### config.mk
export PLATFORM = asap7
export DESIGN_NAME = fifo_stream_reader
export DESIGN_NICKNAME = d
export VERILOG_FILES = /design/src/rtl/fifo_pkg.sv /design/src/rtl/fifo_stream_reader_buf.sv /design/src/rtl/fifo_stream_reader.sv
export SDC_FILE = /design/constraint.sdc
export NUM_CORES = 1
export LEC_CHECK = 0
export BUFFER_PORTS_ARGS = -buffer_cell BUFx2_ASAP7_75t_R
export CORE_MARGIN = 1
export CORE_UTILIZATION = 35
export CORNER = TC
export DETAILED_ROUTE_END_ITERATION = 7
export PLACE_DENSITY = 0.57
export SYNTH_ARGS = -nofsm -noshare
export SYNTH_HDL_FRONTEND = slang
export SYNTH_SLANG_ARGS = --single-unit
### constraint.sdc
# times in ps, capacitances in fF
create_clock -name clock -period 270 [get_ports clock]
set_clock_uncertainty 15 [all_clocks]
set_input_delay 27 -clock clock [delete_from_list [all_inputs] [get_ports clock]]
set_output_delay 27 -clock clock [all_outputs]
set_load 5 [all_outputs]
### src/rtl/fifo_pkg.sv
// Shared constants and pointer helper for the FIFO drain stage.
// Internal buffer is three entries deep, so pointers wrap 2 -> 0.
package fifo_pkg;

    localparam int DEF_DATA_WIDTH = 8;
    localparam int BUF_DEPTH      = 3;

    localparam logic [1:0] PTR_LAST = 2'(BUF_DEPTH - 1);
    localparam logic [1:0] OCC_FULL = 2'(BUF_DEPTH);

    function automatic logic [1:0] ptr_inc(input logic [1:0] ptr);
        return (ptr == PTR_LAST) ? 2'd0 : ptr + 2'd1;
    endfunction

endpackage

### src/rtl/fifo_stream_reader_buf.sv
// Three-entry circular buffer that absorbs the FIFO read latency.
// Head entry is always visible on o_head; occupancy tracks stored words.
module fifo_stream_reader_buf
    import fifo_pkg::*;
#(
    parameter int DATA_WIDTH = DEF_DATA_WIDTH
) (
    input  logic                  clock,
    input  logic                  reset_n,
    input  logic                  i_push,
    input  logic [DATA_WIDTH-1:0] i_push_data,
    input  logic                  i_pop,
    output logic [DATA_WIDTH-1:0] o_head,
    output logic [1:0]            o_occupancy
);

    logic [DATA_WIDTH-1:0] r_mem [BUF_DEPTH];
    logic [1:0]            r_wr_ptr;
    logic [1:0]            r_rd_ptr;
    logic [1:0]            r_occ;

    always_ff @(posedge clock or negedge reset_n) begin
        if (!reset_n) begin
            for (int i = 0; i < BUF_DEPTH; i++) begin
                r_mem[i] <= '0;
            end
            r_wr_ptr <= 2'd0;
            r_rd_ptr <= 2'd0;
            r_occ    <= 2'd0;
        end else begin
            // The issue logic never lets a word arrive into a full buffer
            assert (!(i_push && r_occ == OCC_FULL));
            if (i_push) begin
                r_mem[r_wr_ptr] <= i_push_data;
                r_wr_ptr        <= ptr_inc(r_wr_ptr);
            end
            if (i_pop) begin
                r_rd_ptr <= ptr_inc(r_rd_ptr);
            end
            if (i_push && !i_pop) begin
                r_occ <= r_occ + 2'd1;
            end else if (!i_push && i_pop) begin
                r_occ <= r_occ - 2'd1;
            end
        end
    end

    assign o_head      = r_mem[r_rd_ptr];
    assign o_occupancy = r_occ;

endmodule

### src/rtl/fifo_stream_reader.sv
// FIFO drain stage: issues reads against buffer credit and presents
// the words as a valid/ready stream with a periodic burst marker.
module fifo_stream_reader
    import fifo_pkg::*;
#(
    parameter int DATA_WIDTH = DEF_DATA_WIDTH,
    parameter int BURST_LEN  = 4
) (
    input  logic                  clock,
    input  logic                  reset_n,
    input  logic [DATA_WIDTH-1:0] fifo_data,
    input  logic                  fifo_empty,
    output logic                  fifo_read_en,
    output logic [DATA_WIDTH-1:0] out_data,
    output logic                  out_valid,
    input  logic                  out_ready,
    output logic                  out_last,
    output logic [1:0]            occupancy
);

    localparam int CW = (BURST_LEN > 1) ? $clog2(BURST_LEN) : 1;
    localparam logic [CW-1:0] CNT_LAST = CW'(BURST_LEN - 1);

    logic          r_active;
    logic          r_inflight;
    logic [CW-1:0] r_beat;

    logic [1:0]    w_occ;
    logic [2:0]    w_credit_used;
    logic          w_read_en;
    logic          w_pop;

    // Credit counts words already held plus the one still in flight
    assign w_credit_used = {1'b0, w_occ} + {2'b00, r_inflight};
    assign w_read_en     = r_active && !fifo_empty
                         && (w_credit_used < 3'(BUF_DEPTH));
    assign w_pop         = out_valid && out_ready;

    always_ff @(posedge clock or negedge reset_n) begin
        if (!reset_n) begin
            r_active   <= 1'b0;
            r_inflight <= 1'b0;
            r_beat     <= '0;
        end else begin
            r_active   <= 1'b1;
            r_inflight <= w_read_en;
            if (w_pop) begin
                r_beat <= (r_beat == CNT_LAST) ? '0 : r_beat + 1'b1;
            end
        end
    end

    fifo_stream_reader_buf #(
        .DATA_WIDTH (DATA_WIDTH)
    ) u_buf (
        .clock       (clock),
        .reset_n     (reset_n),
        .i_push      (r_inflight),
        .i_push_data (fifo_data),
        .i_pop       (w_pop),
        .o_head      (out_data),
        .o_occupancy (w_occ)
    );

    assign fifo_read_en = w_read_en;
    assign out_valid    = (w_occ != 2'd0);
    assign out_last     = out_valid && (r_beat == CNT_LAST);
    assign occupancy    = w_occ;

endmodule

Word level (Yosys, flattened, before mapping)
Cells that the tools add are included.
{"block": "totals", "in_bits": 12, "out_inout_bits": 13, "reg_bits": 34}
{"block": "op_classes", "bitwise": 2, "order_cmp": 4, "reduce_logical": 12, "n_eq_ne": 3, "n_addsub": 6, "mux": 11}
{"cell": "24-bit bitwise mux", "n": 1}
{"cell": "8-bit two-way mux", "n": 3}
{"cell": "8-bit binary-select mux with 2-bit select", "n": 1}
{"cell": "8-bit demux with 2-bit select", "n": 1}
{"cell": "2-bit two-way mux", "n": 5}
{"cell": "2-bit by 1-bit adder with 2-bit output, second input constant", "n": 4}
{"cell": "1-bit logical AND", "n": 7}
{"cell": "2-bit equality test, second input constant", "n": 3}
{"cell": "3-bit >= comparator, second input constant", "n": 2}
{"cell": "2-bit inverter with 3-bit output", "n": 2}
{"cell": "2-bit nonzero test", "n": 2}
{"cell": "2-bit by 1-bit adder with 3-bit output", "n": 1}
{"cell": "1-bit logical NOT", "n": 3}
{"cell": "3-bit by 1-bit < comparator with 1-bit output, second input constant", "n": 1}
{"cell": "3-bit by 2-bit < comparator with 1-bit output, second input constant", "n": 1}
{"cell": "2-bit by 1-bit subtractor with 2-bit output, second input constant", "n": 1}

Longest topological paths before layout
Gate-level depths: netlist of run 1.
{"block": "depth", "word_depth": 6, "ltp_mapped": 5, "depth_no_buf": 3}

Cells and area by module
From an unflattened synthesis of run 1, not the netlist that was laid out.
{"block": "unflattened", "cells_unflattened": 174, "area_unflattened_um2": 25.340}
{"module": "fifo_stream_reader_buf", "cells_each": 157, "seq_area_each_um2": 11.372, "area_per_inst_um2": 22.482, "instances": 1}
{"module": "fifo_stream_reader", "cells_each": 17, "seq_area_each_um2": 1.516, "area_per_inst_um2": 2.858, "instances": 1}

Least setup slack after synthesis of run 1
No wires, ideal clock.
{"block": "synth_timing", "path_type": "flip-flop to output port", "startpoint": "register r_inflight", "endpoint": "output fifo_read_en", "n_path_buf": 1, "arrival_time_ps": 178.0, "path_slack_ps": 50.0, "stages_incl_launch_ff": 5, "required_ps": 228.0, "path_cell_list": "DFFASRHQNx1 BUFx2 AOI21x1 OR3x1 INVx1"}
{"block": "synth_via", "elab_chain_len": 3}
{"element": "from (decl)", "line": "fifo_stream_reader.sv:25", "rtl": "logic r_inflight;"}
{"element": "from (signal assigned)", "line": "fifo_stream_reader.sv:46", "rtl": "r_inflight <= w_read_en;"}
{"element": "2-bit by 1-bit adder with 3-bit output", "line": "fifo_stream_reader.sv:34", "rtl": "assign w_credit_used = {1'b0, w_occ} + {2'b00, r_inflight};"}
{"element": "3-bit by 2-bit < comparator with 1-bit output", "line": "fifo_stream_reader.sv:36", "rtl": "&& (w_credit_used < 3'(BUF_DEPTH));"}
{"element": "1-bit logical AND", "line": "fifo_stream_reader.sv:36"}
{"element": "to (decl)", "line": "fifo_stream_reader.sv:13", "rtl": "output logic fifo_read_en,"}
Every way passes these cells.

Worst setup path in the final report of run 1
{"block": "layout_timing", "startpoint": "register u_buf.r_rd_ptr[1]", "endpoint": "output out_data[0]"}
{"block": "layout_via", "elab_chain_len": 4}
{"element": "from (decl)", "line": "fifo_stream_reader_buf.sv:19", "rtl": "logic [1:0] r_rd_ptr;"}
{"element": "from (signal assigned)", "line": "fifo_stream_reader_buf.sv:38", "rtl": "r_rd_ptr <= ptr_inc(r_rd_ptr);"}
{"element": "2-bit inverter with 3-bit output (not written as such)", "line": "fifo_stream_reader_buf.sv:48", "rtl": "assign o_head = r_mem[r_rd_ptr];"}
{"element": "8-bit binary-select mux with 2-bit select", "line": "fifo_stream_reader_buf.sv:48"}
{"element": "8-bit two-way mux (not written as such) (2 in series)", "line": "fifo_stream_reader_buf.sv:48"}
{"element": "to (decl)", "line": "fifo_stream_reader.sv:14", "rtl": "output logic [DATA_WIDTH-1:0] out_data,"}
Every way passes these cells. The select of a mux whose other input is x is not followed.

==> impl_metrics.tcl, run 1 <==
set metrics [dict create \
    wl_per_cell_um 1.66 \
    wl_um 534 \
    yosys.area.top_type_share_pct 49.0 \
    peakVddDrop_mv 5.30 \
    p_seq_share_pct 34.1 \
    ant_nets 0 \
    via_per_inst 6.03 \
    synth_area_per_cell_um2 0.145 \
    yosysWarnings 1 \
    start_util_pct 36.4 \
    stdcell_count 321 \
    fmax_ghz 3.54 \
    io_buffers 24 \
    synth_compound_area_share_pct 19.1 \
    drive_above_1_share_pct 37.5 \
    cts_root_buffer "BUFx2" \
    relSlewSlack_pct 57.8 \
    worst_pin_slew_ps 135 \
    synth_seq_cells 34 \
    post-route-min-period_ps 283 \
    grt_util_all_layers_pct 6.12 \
    p_comb_share_pct 53.7 \
    synth.distinct_cells 25 \
    dieArea_um2 114 \
    swShare_pct 38.7 \
    leakagePower_nw 21.7 \
    synth_fa_ha_area_share_pct 0 \
    clkPwrFrac_pct 12.2 \
    cp_cell_sequence "BUFx6f -> NAND2x1 -> OA211x2 -> AO21x1 -> BUFx3" \
    cpMaxStageDelayCell "DFFASRHQNx1" \
    timing.final.crit_share_pct 105 \
    overflow 0 \
    hpwl_um 347 \
    synth_area_um2 26.3 \
    synth_comb_area_leader "compound AO/OA/AOI/OAI gates" \
    cts.sinks 34 \
    grt_first_pass_wirelength_um 871 \
    yosys.area.top_type "DFFASRHQNx1" \
    status "finished with violations" \
    clk_path_buf_depth 2 \
    switching_power_mw 0.318 \
    die_x_um 10.7 \
    cts.clk_slew.worst_paths_ps 34 \
    grt_pass1_vias 1868 \
    finalNetCount 270 \
    place_inst 295 \
    drtIter0Drc 45 \
    hp-class "in -> reg" \
    finalSetupViolCount 7 \
    final_common_cell "TIEHIx1" \
    hold_viol_final 0 \
    setup_slack_ps -12.9 \
    coreArea_um2 72.3 \
    io_pins 25 \
    violations "setup timing" \
    powerDensity_nw_per_um2 24900 \
    synth_area_leaders "DFFASRHQNx1 49%, OA21x2 6.6%, OR4x1 6.6%" \
    whs_ps 4.60 \
    cp_data_arrival_time_ps 241 \
    synthCells 182 \
    required_ps 228 \
    row_count 31 \
    synthSimpleGateAreaFrac_pct 17.8 \
    vias 1936 \
    cpPeakStageDelay_ps 62 \
    rsz0062_at_grt "yes" \
    die_height_um 10.7 \
    antenna_cells 0 \
    drc 0 \
    crit_fanout 21 \
    slew_violations 0 \
    path_class "reg -> out" \
    synth_xor_area_share_pct 1.83 \
    area_delta_synth_final_pct 25.3 \
    critPathCaptureType "output pin" \
    clock_latency_ps 51 \
    start_kind "register" \
    grt_max_degree 31 \
    cts_tree "done" \
    cts_made_buffers 5 \
    cap_viol_max_count 0 \
    htreeDepth 2 \
    first_pass_iters 4 \
    ys_seq_area_share_pct 49.0 \
    layout_common_cells "35 x TIEHIx1, 34 x DFFASRHQNx1, 33 x BUFx2" \
    intPower_mw 0.503 \
    place_congestion 0.544 \
]
registers in the layout (all words and copies together) (netlist names):
register           cells
r_active               1
r_beat                 2
r_inflight             1
u_buf.o_occupancy      2
u_buf.r_mem           24
u_buf.r_rd_ptr         2
u_buf.r_wr_ptr         2
worst paths after layout:
path,start,endpoint,slack (ps),cells after the start
max reg2reg,r_inflight,u_buf.r_mem[20],29,4
max in group asynchronous,reset_n,u_buf.r_mem[23],158,4
min reg2reg,u_buf.r_mem[22],u_buf.r_mem[22],43,1
min,fifo_data[6],u_buf.r_mem[22],5,4
min in group asynchronous,reset_n,u_buf.o_occupancy[0],8,3
max,u_buf.r_rd_ptr[1],out_data[0],-13,5
critical path: cells and delay by family (launching register included):
| family | cells | cell delay (ps) |
|---|---|---|
| flops | 1 | 62 |
| compound gates | 2 | 59 |
| buf+inv | 2 | 53 |
| simple gates | 1 | 11 |
Yosys cell counts:
master and n:
AND2x2 2, AND3x1 4, AND3x4 1, AND4x1 10, AO21x1 12, AO21x2 6, AOI21x1 4, BUFx12f 1
BUFx2 4, BUFx3 5, BUFx6f 4, DFFASRHQNx1 34, INVx1 32, INVx2 1, INVx8 1, NAND2x1 9
NAND2x2 1, NOR2x1 1, OA211x2 8, OA21x2 17, OAI21x1 2, OR3x1 2, OR4x1 17, TIEHIx1 1
XNOR2x2 3
routing by layer:
layer / part of all wire (%) / track usage [%] / up-vias / wire length [µm]
M5: 3.2 / 1.80 / 0 / 17
M2: 40 / 14.0 / 1092 / 211
M1: - / - / 731 / -
M4: 7.3 / 2.02 / 20 / 39
M7: 0 / 0 / - / 0
M6: 0 / 0 / 0 / 0
M3: 50 / 12.1 / 93 / 266
power groups by stage:
stage	registers [mW]	clock network, mW	logic (mW)
2_1_floorplan	0.282	0	0.353
3_3_place_gp	0.289	0	0.405
3_5_place_dp	0.291	0	0.405
4_1_cts	0.280	0.102	0.441
5_1_grt	0.284	0.106	0.461
6_report	0.280	0.0999	0.441
layout make-up:
type	count	area [µm²]
clock buffer	8	0.816
fill	406	39.4
inverter	34	1.60
multi-input combinational	99	10.2
sequential	34	12.9
tap	62	1.81
tie	35	1.53
timing repair buffer	49	4.13
kinds of logic (layout without fill, tap and decap cells):
kind of cell | count (synthesis) | in the layout
AOI/OAI and AO/OA | 49 | 49
buffers and inverters | 48 | 91
and+or+nand+nor | 47 | 47
DFF | 34 | 34
xor gates and xnor gates | 3 | 3
other | 1 | 35
through the flow:
stage / setup slack (ps) / TNS [ps] / power [mW] / instance area (µm²) / util, %
3_3_place_gp: 26.6 / 0 / 0.695 / 30.4 / 42.1
5_1_grt: -21.8 / -153 / 0.852 / 33.0 / 45.6
3_5_place_dp: 24.4 / 0 / 0.696 / 30.4 / 42.1
2_1_floorplan: 50.0 / 0 / 0.635 / 27.8 / -
6_report: -12.9 / -78.0 / 0.821 / 33.0 / 45.6
4_1_cts: -12.7 / -84.9 / 0.822 / 32.8 / 45.3
repair_timing:
action,4_1_cts,5_1_grt
hold buffers,11,0
endpoints found under the hold margin,41,0
setup buffers,4,2
pin swaps,1,1
gates resized for setup,12,0
cloned,1,0
endpoints found under the setup margin,10,10
Power figures use the tool's default switching activity.
==> run 2: changes to the inputs <==
CORE_UTILIZATION = 42   (was 35)
PLACE_DENSITY = 0.66   (was 0.57)
==> run 2 against run 1 <==
Against the previous run:
- the flow still finishes with violations (setup timing)
- highest routed layer unchanged
- register-to-register slack improved by 6 ps
- flip-flop and latch count unchanged
- first-iteration DRC count decreased by 13%
- die area decreased by 14%
==> impl_metrics.tcl, run 2 (synthesis gave the netlist of run 1 again) <==
set metrics [dict create \
    largest_register_ffs 24 \
    clk_path_buf_depth 2 \
    antenna_cells 0 \
    p_comb_share_pct 53.2 \
    io_pins 25 \
    layout_common_cells "35 x TIEHIx1, 34 x DFFASRHQNx1, 32 x BUFx2" \
    violations "setup timing" \
    grt_pass1_vias 1754 \
    setup_slack_ps -19.2 \
    cts.clk_slew.worst_paths_ps 30 \
    drc 0 \
    fmax_ghz 3.46 \
    critPathCaptureType "output pin" \
    slew_violations 0 \
    via_per_inst 6.06 \
    post-route-min-period_ps 289 \
    row_count 29 \
    drive_above_1_share_pct 37.3 \
    place_congestion 0.553 \
    final_common_cell "TIEHIx1" \
    intPower_mw 0.499 \
    wl_per_cell_um 1.59 \
    wl_um 498 \
    cts.sinks 34 \
    ant_nets 0 \
    die_height_um 9.91 \
    clkPwrFrac_pct 12.0 \
    p_seq_share_pct 34.7 \
    swShare_pct 38.7 \
    first_pass_iters 2 \
    cts_root_buffer "BUFx2" \
    start_util_pct 42.6 \
    largest-register "u_buf.r_mem" \
    vias 1897 \
    whs_ps 4.59 \
    grt_first_pass_wirelength_um 822 \
    worst_pin_slew_ps 145 \
    powerDensity_nw_per_um2 25100 \
    crit_fanout 5 \
    cpPeakStageDelay_ps 82 \
    cap_viol_max_count 0 \
    cp_cell_sequence "BUFx6f -> OA211x2 -> AO21x1 -> BUFx3" \
    final_util_pct 52.6 \
    relSlewSlack_pct 54.6 \
    cp_data_arrival_time_ps 247 \
    grt_max_degree 34 \
    cpMaxStageDelayCell "DFFASRHQNx1" \
    status "finished with violations" \
    start_kind "register" \
    overflow 0 \
    rsz0062_at_grt "yes" \
    peakVddDrop_mv 5.25 \
    grt_util_all_layers_pct 6.62 \
    hpwl_um 326 \
    drtIter0Drc 39 \
    coreArea_um2 61.7 \
    clock_latency_ps 51 \
    path_class "reg -> out" \
    finalSetupViolCount 8 \
    hold_viol_final 0 \
    cts_tree "done" \
    finalNetCount 266 \
    die_x_um 9.91 \
    hp-class "in -> reg" \
    cts_made_buffers 5 \
    required_ps 228 \
    switching_power_mw 0.316 \
    io_buffers 24 \
    htreeDepth 2 \
    leakagePower_nw 21.1 \
    area_delta_synth_final_pct 23.4 \
    timing.final.crit_share_pct 107 \
    dieArea_um2 98.3 \
]
==> run 2: cell types whose count changed in the layout (fill, tap and decap cells not counted), sizes merged <==
cell | before | now
BUF | 57 | 53
==> run 2: routing by layer <==
metal,vias to the layer above,wire [µm],share of wire (%),global-route usage [%]
M4,24,46,9.2,1.90
M2,1041,176,35,14.4
M6,0,0,0,0
M7,-,0,0,0
M5,0,23,4.6,2.85
M3,109,252,51,13.3
M1,723,-,-,-
==> run 2: layout make-up <==
type,count,area (µm²)
Timing Repair Buffer,45,3.67
Tie cell,35,1.53
Tap cell,58,1.69
Inverter,34,1.62
Multi-Input combinational cell,99,10.2
Sequential cell,34,12.9
Clock buffer,8,0.816
Fill cell,363,29.3
==> run 2: path summary, 6_finish.rpt <==
check | depth (start not counted) | endpoint | startpoint | slack, ps
worst max-delay path | 4 | out_data[0] | u_buf.r_rd_ptr[0] | -19
worst min-delay path | 3 | u_buf.r_rd_ptr[0] | out_ready | 5
worst max register to register | 3 | u_buf.r_mem[15] | u_buf.r_wr_ptr[1] | 35
worst min register to register | 1 | u_buf.r_mem[17] | u_buf.r_mem[17] | 43
max in group asynchronous | 4 | u_buf.r_wr_ptr[0] | reset_n | 152
min in group asynchronous | 3 | r_active | reset_n | 12
==> run 2: metrics by stage <==
stage / std cells / worst slack [ps] / setup TNS (ps) / total power [mW] / instance area (µm²)
2_1_floorplan: 216 / 50.0 / 0 / 0.635 / 27.8
3_3_place_gp: 290 / 26.9 / 0 / 0.689 / 30.2
3_5_place_dp: 290 / 22.8 / 0 / 0.692 / 30.2
4_1_cts: 313 / -18.5 / -121 / 0.815 / 32.4
5_1_grt: 313 / -26.6 / -181 / 0.845 / 32.5
6_report: 313 / -19.2 / -117 / 0.814 / 32.5
==> run 2: timing repair <==
action / 4_1_cts / 5_1_grt
resized for setup: 9 / 2
pin swaps: 6 / 2
hold buffers: 11 / 0
setup endpoints to repair: 10 / 9
hold endpoints to repair: 41 / 0
setup buffers: 4 / 0
==> run 2: power groups by stage <==
stage	Clock, mW	Sequential, mW	Combinational [mW]
after global routing	0.105	0.287	0.454
after CTS	0.0996	0.282	0.433
after detailed placement	0	0.290	0.401
after global placement	0	0.289	0.401
final	0.0981	0.283	0.434
after floorplan	0	0.282	0.353
==> run 2: critical path, delay by kind of cell (launching register included) <==
family / cells / cell delay (ps)
buffers and inverters: 2 / 53
AO/OA/AOI/OAI: 2 / 59
flip-flops: 1 / 82
